--- src/rtl/coherence_pkg.sv ---
// coherence_pkg: shared bus-operation, MSI line-state and agent-state encodings.
package coherence_pkg;
  typedef enum logic [1:0] {BUS_RD = 2'b00, BUS_UPGR = 2'b01, BUS_RDX = 2'b10, BUS_NON = 2'b11} bus_op_t;
  typedef enum logic [1:0] {MSI_I = 2'b00, MSI_S = 2'b01, MSI_M = 2'b10} msi_state_t;
  typedef enum logic [1:0] {IDLE, REQ, RESP} agent_state_t;
endpackage

--- src/rtl/snoop_responder.sv ---
// snoop_responder: combinational hit/data/flush answer to peer snoops plus registered line-update pulses.
module snoop_responder
  import coherence_pkg::*;
(
  input  logic        clk,
  input  logic        reset,
  input  logic [1:0]  snoop_operation_in,
  input  logic [31:0] snoop_address_in,
  input  logic [1:0]  snoop_line_state,
  input  logic [31:0] snoop_line_data,
  output logic [31:0] bus_data_out,
  output logic        cache_hit_out,
  output logic        flush_out,
  output logic        snoop_inval,
  output logic        snoop_downgrade,
  output logic [31:0] snoop_upd_addr
);
  logic holds, supply, kill, demote;
  assign holds = snoop_line_state == MSI_S || snoop_line_state == MSI_M;
  assign supply = holds && (snoop_operation_in == BUS_RD || snoop_operation_in == BUS_RDX);
  assign cache_hit_out = supply;
  assign bus_data_out = supply ? snoop_line_data : '0;
  assign flush_out = supply && snoop_line_state == MSI_M;
  assign kill = (holds && snoop_operation_in == BUS_RDX) ||
                (snoop_operation_in == BUS_UPGR && snoop_line_state == MSI_S);
  assign demote = snoop_operation_in == BUS_RD && snoop_line_state == MSI_M;
  always_ff @(posedge clk or posedge reset)
    if (reset) begin
      snoop_inval <= 1'b0;
      snoop_downgrade <= 1'b0;
      snoop_upd_addr <= '0;
    end else begin
      snoop_inval <= kill;
      snoop_downgrade <= demote;
      if (kill || demote) snoop_upd_addr <= snoop_address_in;
    end
endmodule

--- src/rtl/cache_bus_agent.sv ---
// cache_bus_agent: per-core initiator FSM turning cache misses/upgrades into arbitrated bus
// transactions, with a snoop responder for the peer core.
module cache_bus_agent
  import coherence_pkg::*;
#(
  parameter int WAIT_CNT_W = 16
) (
  input  logic                  clk,
  input  logic                  reset,
  input  logic                  cpu_req_valid,
  input  logic [1:0]            cpu_req_op,
  input  logic [31:0]           cpu_req_addr,
  output logic                  cpu_req_ready,
  output logic                  cpu_resp_valid,
  output logic [31:0]           cpu_resp_data,
  output logic                  cpu_resp_shared,
  output logic                  req_core,
  input  logic                  grant_core,
  output logic [1:0]            bus_operation_out,
  output logic [31:0]           bus_address_out,
  input  logic [31:0]           bus_data_in,
  input  logic                  cache_hit_in,
  input  logic [1:0]            snoop_operation_in,
  input  logic [31:0]           snoop_address_in,
  output logic [31:0]           snoop_lookup_addr,
  input  logic [1:0]            snoop_line_state,
  input  logic [31:0]           snoop_line_data,
  output logic [31:0]           bus_data_out,
  output logic                  cache_hit_out,
  output logic                  flush_out,
  output logic                  snoop_inval,
  output logic                  snoop_downgrade,
  output logic [31:0]           snoop_upd_addr,
  output logic [WAIT_CNT_W-1:0] bus_wait_cycles
);
  agent_state_t state;
  logic promote, upgr;
  assign cpu_req_ready = state == IDLE;
  assign snoop_lookup_addr = snoop_address_in;
  assign upgr = bus_operation_out == BUS_UPGR;
  // A peer invalidating our line while our upgrade waits means we no longer hold a copy.
  assign promote = upgr && snoop_address_in == bus_address_out &&
                   (snoop_operation_in == BUS_RDX || snoop_operation_in == BUS_UPGR);
  always_ff @(posedge clk or posedge reset)
    if (reset) begin
      state <= IDLE;
      req_core <= 1'b0;
      bus_operation_out <= BUS_NON;
      bus_address_out <= '0;
      cpu_resp_valid <= 1'b0;
      cpu_resp_data <= '0;
      cpu_resp_shared <= 1'b0;
      bus_wait_cycles <= '0;
    end else
      case (state)
        IDLE:
          if (cpu_req_valid && cpu_req_op != BUS_NON) begin
            state <= REQ;
            req_core <= 1'b1;
            bus_operation_out <= cpu_req_op;
            bus_address_out <= cpu_req_addr;
          end
        REQ:
          if (grant_core) begin
            state <= RESP;
            req_core <= 1'b0;
            bus_operation_out <= BUS_NON;
            cpu_resp_valid <= 1'b1;
            cpu_resp_data <= (upgr || !cache_hit_in) ? '0 : bus_data_in;
            cpu_resp_shared <= !upgr && cache_hit_in;
          end else begin
            bus_wait_cycles <= &bus_wait_cycles ? bus_wait_cycles : bus_wait_cycles + 1'b1;
            if (promote) bus_operation_out <= BUS_RDX;
          end
        default: begin
          state <= IDLE;
          cpu_resp_valid <= 1'b0;
        end
      endcase
  snoop_responder u_snoop (
    .clk               (clk),
    .reset             (reset),
    .snoop_operation_in(snoop_operation_in),
    .snoop_address_in  (snoop_address_in),
    .snoop_line_state  (snoop_line_state),
    .snoop_line_data   (snoop_line_data),
    .bus_data_out      (bus_data_out),
    .cache_hit_out     (cache_hit_out),
    .flush_out         (flush_out),
    .snoop_inval       (snoop_inval),
    .snoop_downgrade   (snoop_downgrade),
    .snoop_upd_addr    (snoop_upd_addr)
  );
endmodule

--- config.mk ---
export PLATFORM = asap7
export DESIGN_NAME = cache_bus_agent
export DESIGN_NICKNAME = d
export VERILOG_FILES = /design/src/rtl/coherence_pkg.sv /design/src/rtl/snoop_responder.sv /design/src/rtl/cache_bus_agent.sv
export SDC_FILE = /design/constraint.sdc
export NUM_CORES = 1
export LEC_CHECK = 0
export BUFFER_PORTS_ARGS = -buffer_cell BUFx3_ASAP7_75t_R
export CORE_MARGIN = 1.5
export CORE_UTILIZATION = 45
export CORNER = BC
export CTS_CLUSTER_DIAMETER = 25
export CTS_CLUSTER_SIZE = 28
export DETAILED_ROUTE_END_ITERATION = 6
export PLACE_DENSITY = 0.75
export SLEW_MARGIN = 20
export SYNTH_ARGS = -nofsm -noshare
export SYNTH_HDL_FRONTEND = slang
export SYNTH_HIERARCHICAL = 1
export SYNTH_MINIMUM_KEEP_SIZE = 0
export SYNTH_SLANG_ARGS = --single-unit
--- constraint.sdc ---
# times in ps, capacitances in fF
create_clock -name clk -period 275 [get_ports clk]
set_clock_uncertainty 15 [all_clocks]
set_input_delay 27.5 -clock clk [delete_from_list [all_inputs] [get_ports clk]]
set_output_delay 27.5 -clock clk [all_outputs]
set_load 3 [all_outputs]
# Word-level counts from Yosys, hierarchy flattened
# Index checks and enable logic that the tools add are counted.
# totals
regBits,121
inputBits,139
output_inout_bits,186
# classes
n_addsub,1
eq_ne,11
n_mux,14
bitwise,3
n_reduce_logical,28
# op_table
cell,n
2-to-1 mux 32 bit,2
equality test 32 bit,1
adder 16 x 1 -> 16 bit (second input constant),1
AND reduction 16 bit,1
2-to-1 mux 2 bit,5
logical AND 1 bit,9
AND reduction 3 bit,3
equality test 2 x 1 -> 1 bit (second input constant),4
one-hot mux 2 bit (2 select lines),2
AND reduction 2 bit,4
logical OR 1 bit,6
equality test 2 bit (second input constant),2
logical NOT 2 bit,2
!= test 2 bit (second input constant),2
one-hot mux 1 bit (2 select lines),2
2-to-1 mux 1 bit,3
!= test 3 bit (second input constant),1
NOT 1 bit,3
logical NOT 1 bit,2
!= test 2 x 1 -> 1 bit (second input constant),1
nonzero test 2 bit,1

# Depth between registers and ports, before layout
# logic_depth
ltp_word,6
depth_mapped,9
ltp_nobuf,7

# By module
# The synthesis kept the hierarchy.
# modules_own_cells
module,instances,cells_each,area_each_um2
cache_bus_agent,1,432,63.656
snoop_responder,1,352,43.259

# Worst setup path before layout
# No wires, ideal clock.
# synth_timing
kind,register -> register
from,register bus_wait_cycles[1]
to,register bus_wait_cycles[11]
setup_ps,15.4
arrival_time_ps,213.0
t_required_ps,244.6
path_slack_ps,31.6
stages_incl_launch_ff,8
path_buffers,1
synth_period_minus_slack_ps,243.4
path_cell_list,DFFASRHQNx1 OR4x1 OR4x1 BUFx6f OR3x1 OR3x2 OR3x2 XNOR2x1
# synth_between
elab_chain_cells,3
# synth_lines
element,line,source
start: declaration,cache_bus_agent.sv:34,output logic [WAIT_CNT_W-1:0] bus_wait_cycles
start signal: assignment,cache_bus_agent.sv:72,bus_wait_cycles <= &bus_wait_cycles ? bus_wait_cycles : bus_wait_cycles + 1'b1;
"parallel branches: the longest is 3 deep, another holds adder 16 x 1 -> 16 bit",-,
# Several ways; the timed one is not identified.
# A chain may end at the register's enable or synchronous reset.

# Worst setup path after layout
# layout_timing
from,register state[1]
to,register cpu_resp_data[11]
# layout_between
elab_chain_cells,2
# layout_lines
element,line,source
start: declaration,cache_bus_agent.sv:36,agent_state_t state;
start signal: assignment,cache_bus_agent.sv:46,state <= IDLE;
start signal: assignment,cache_bus_agent.sv:58,state <= REQ;
start signal: assignment,cache_bus_agent.sv:65,state <= RESP;
equality test 2 x 1 -> 1 bit,cache_bus_agent.sv:55,case (state)
AND reduction 2 bit (no line),-,
end signal: assignment,cache_bus_agent.sv:69,cpu_resp_data <= (upgr || !cache_hit_in) ? '0 : bus_data_in;
end: declaration,cache_bus_agent.sv:15,"output logic [31:0] cpu_resp_data,"
# Every way passes these cells.

==> flow_metrics.py <==
metrics = {
    "synth": {
        "postSynthAreaPerCell_sq_um": 0.136,
        "synth_comb_area_leader": "compound AO/OA/AOI/OAI gates",
        "synth_top_area_cell": "DFFASRHQNx1",
        "syn-instance-count": 784,
        "synth-seq-cells": 121,
        "yosys.area.top_type_share_pct": 42.9,
        "synth.most_common_cell": "INVx1",
        "ys_types": 36,
        "synthTopCellsByArea": "DFFASRHQNx1, AND2x2, BUFx2, INVx1, AO22x1",
        "async_flop_share_pct": 100,
        "synth-xor-area-share_pct": 3.93,
        "yosysWarnings": 33,
        "ys_top_cells_by_count": "INVx1, DFFASRHQNx1, AND2x2, BUFx2, OR4x1",
        "netlist_area_sq_um": 107,
        "synth_simple_gate_area_share_pct": 15.5,
        "ys_seq_area_share_pct": 42.9,
        "synthAdderAreaFrac_pct": 0,
        "synth_compound_area_share_pct": 25.1,
        "synth_flop_cell": "DFFASRHQNx1",
    },
    "critical_path": {
        "end_kind": "register",
        "cp_top_family": "compound AO/OA/AOI/OAI gates",
        "worstPathArrival_ps": 306,
        "path_cells": "NAND2x1 > INVx1 > NAND2x1 > BUFx2 > INVx2 > OA211x2 > AO22x1 > BUFx2",
        "path_class": "register to register",
        "required_ps": 319,
        "r2r-start": "state[1]",
        "path_buf_inv": 4,
        "crit_start": "state[1]",
        "path_max_fanout": 33,
        "reg2reg_to": "cpu_resp_data[11]",
        "r2r_slack_ps": 13,
        "crit_slowest_cell": "OA211x2",
        "critPathLaunchType": "register",
        "r2r_cells": 8,
        "cpPeakStageDelay_ps": 51,
    },
    "cts": {
        "cts.htree.levels": 4,
        "cts_resized": 0,
        "insertion_delay_ps": 63,
        "cts_setup_buffers": 0,
        "holdBufCountCts": 260,
        "cts_tree": "done",
        "path_clk_slew_ps": 13,
        "cts.sinks": 121,
        "clockBufferDepth": 2,
        "root_buffer": "BUFx4",
        "numCtsBuffers": 17,
    },
    "power": {
        "total_power_mw": 3.43,
        "cellInternalPower_mw": 2.15,
        "swShare_pct": 37.3,
        "switchingPower_mw": 1.28,
        "peakVddDrop_mv": 6.46,
        "power_frac_comb_pct": 48.8,
        "p_leak_nw": 94.0,
        "p_seq_share_pct": 29.5,
        "power_density_nw_per_um2": 20600,
        "p_clk_share_pct": 21.6,
    },
    "timing": {
        "fmax_mhz": 3810,
        "drv_slew": 0,
        "final-hold-violation-count": 0,
        "fin_setup_tns_ps": 0,
        "setup_viol_count_final": 0,
        "maxSlewHeadroom_pct": 68.4,
        "period_needed_ps": 262,
        "finalCritPeriodShare_pct": 95.4,
        "rsz0062_at_grt": "false",
        "worst-slew-pin-transition_ps": 101,
    },
    "global_route": {
        "grt_pass1_vias": 10100,
        "grt_max_degree": 50,
        "grtUsageTotal_pct": 12.9,
        "gr-total-overflow": 0,
        "grt_pass1_wl_mm": 5.63,
    },
    "floorplanning": {
        "die_x_um": 18.4,
        "die_h_um": 18.4,
        "start_util_pct": 45.9,
        "io_pins": 325,
        "num_rows": 56,
        "core_sq_um": 233,
        "design.die.area_sq_um": 339,
    },
    "hold_path": {
        "hold_class": "primary input to register",
        "hp-start": "cpu_req_addr[4]",
        "min_to": "bus_address_out[4]",
        "worstHoldPathCells": 5,
    },
    "drt": {
        "route.detailed.drc": 0,
        "viasPerCell": 7.11,
        "first_pass_iters": 4,
        "wirelength_mm": 3.94,
        "vias": 11300,
        "drt_iter0_markers": 500,
        "wl_per_cell_um": 2.47,
        "drtAntennaViolNets": 0,
    },
    "layout": {
        "stdcell_count": 1597,
        "diodes": 0,
        "nets": 1611,
        "area_growth_pct": 55.8,
        "drive_gt1_share_pct": 62.0,
    },
    "placed_design": {
        "hpwl_mm": 2.45,
        "globalplace.congestion": 0.567,
        "io_buffers": 324,
        "dp.cells": 1263,
    },
    "status": {
        "status": "completed",
    },
    "flow_run": {
        "drv_cap": 0,
    },
}
routing by layer:
layer  track usage (%)  wire [um]  vias to the layer above
M7                   0          0                        -
M6                   0          0                        2
M5                3.28        168                        2
M4                6.26        621                      177
M3                26.0       1920                     1220
M2                27.8       1230                     5975
M1                   -          -                     3971
power groups by stage:
| stage | Combinational [mW] | Sequential (mW) | Clock, mW |
|---|---|---|---|
| 2_1_floorplan | 0.947 | 1.00 | 0 |
| 3_3_place_gp | 1.43 | 1.01 | 0 |
| 3_5_place_dp | 1.43 | 1.02 | 0 |
| 4_1_cts | 1.63 | 1.01 | 0.740 |
| 5_1_grt | 1.73 | 1.02 | 0.765 |
| 6_report | 1.68 | 1.01 | 0.743 |
worst max-delay path by stage:
stage / slack (ps) / endpoint / depth (start not counted)
after floorplan: 3 / bus_operation_out[0] / 1
final: 13 / cpu_resp_data[11] / 8
after CTS: 26 / cpu_resp_data[22] / 8
after global routing: 9 / cpu_resp_data[11] / 8
after detailed placement: 34 / bus_wait_cycles[11] / 6
after global placement: 37 / bus_wait_cycles[11] / 6
layout by cell type (no fill, tap or decap), types with 36 or more instances in the layout:
cell type,Yosys,final
BUFx3,5,337
BUFx2,81,302
INVx1,132,131
DFFASRHQNx1,121,121
TIEHIx1,2,121
AND2x2,103,103
OR4x1,39,39
OA21x2,37,37
AO21x1,36,36
AO22x1,36,36
worst min-delay path, delay by kind of cell:
kind	cells	cell delay, ps
AOI/OAI and AO/OA	1	15
buffers and inverters	4	46
registers in the layout, summed over array words and instances (netlist names):
| register | count |
|---|---|
| bus_address_out | 32 |
| cpu_resp_data | 32 |
| u_snoop/snoop_upd_addr | 32 |
| bus_wait_cycles | 16 |
| bus_operation_out | 2 |
| state | 2 |
| cpu_resp_shared | 1 |
| cpu_resp_valid | 1 |
| req_core | 1 |
| u_snoop/snoop_downgrade | 1 |
| u_snoop/snoop_inval | 1 |
area by class of cell:
cell class | instances | area [sq um]
clock buffers | 17 | 3.37
repair buffers | 644 | 52.2
fillers | 1113 | 66.1
clock inverters | 15 | 3.03
flip-flops and latches | 121 | 45.9
tie cells | 121 | 5.29
multi-input cells | 433 | 47.6
well taps | 112 | 3.27
inverters | 134 | 5.90
cells by family after synthesis:
group           Yosys count
flops                   121
xor+xnor                 26
other cells               2
compound gates          228
buf+inv                 228
simple gates            179
through the flow:
step	hold slack, ps	area, sq um	util, %	worst slack, ps
global route	-0.104	167	71.6	9.47
CTS	-5.31	164	70.3	25.9
floorplan	14.4	112	-	3.28
detailed placement	23.2	138	59.4	34.3
global placement	23.2	138	59.4	36.5
finish	1.26	167	71.6	12.6
Power figures use the tool's default switching activity.
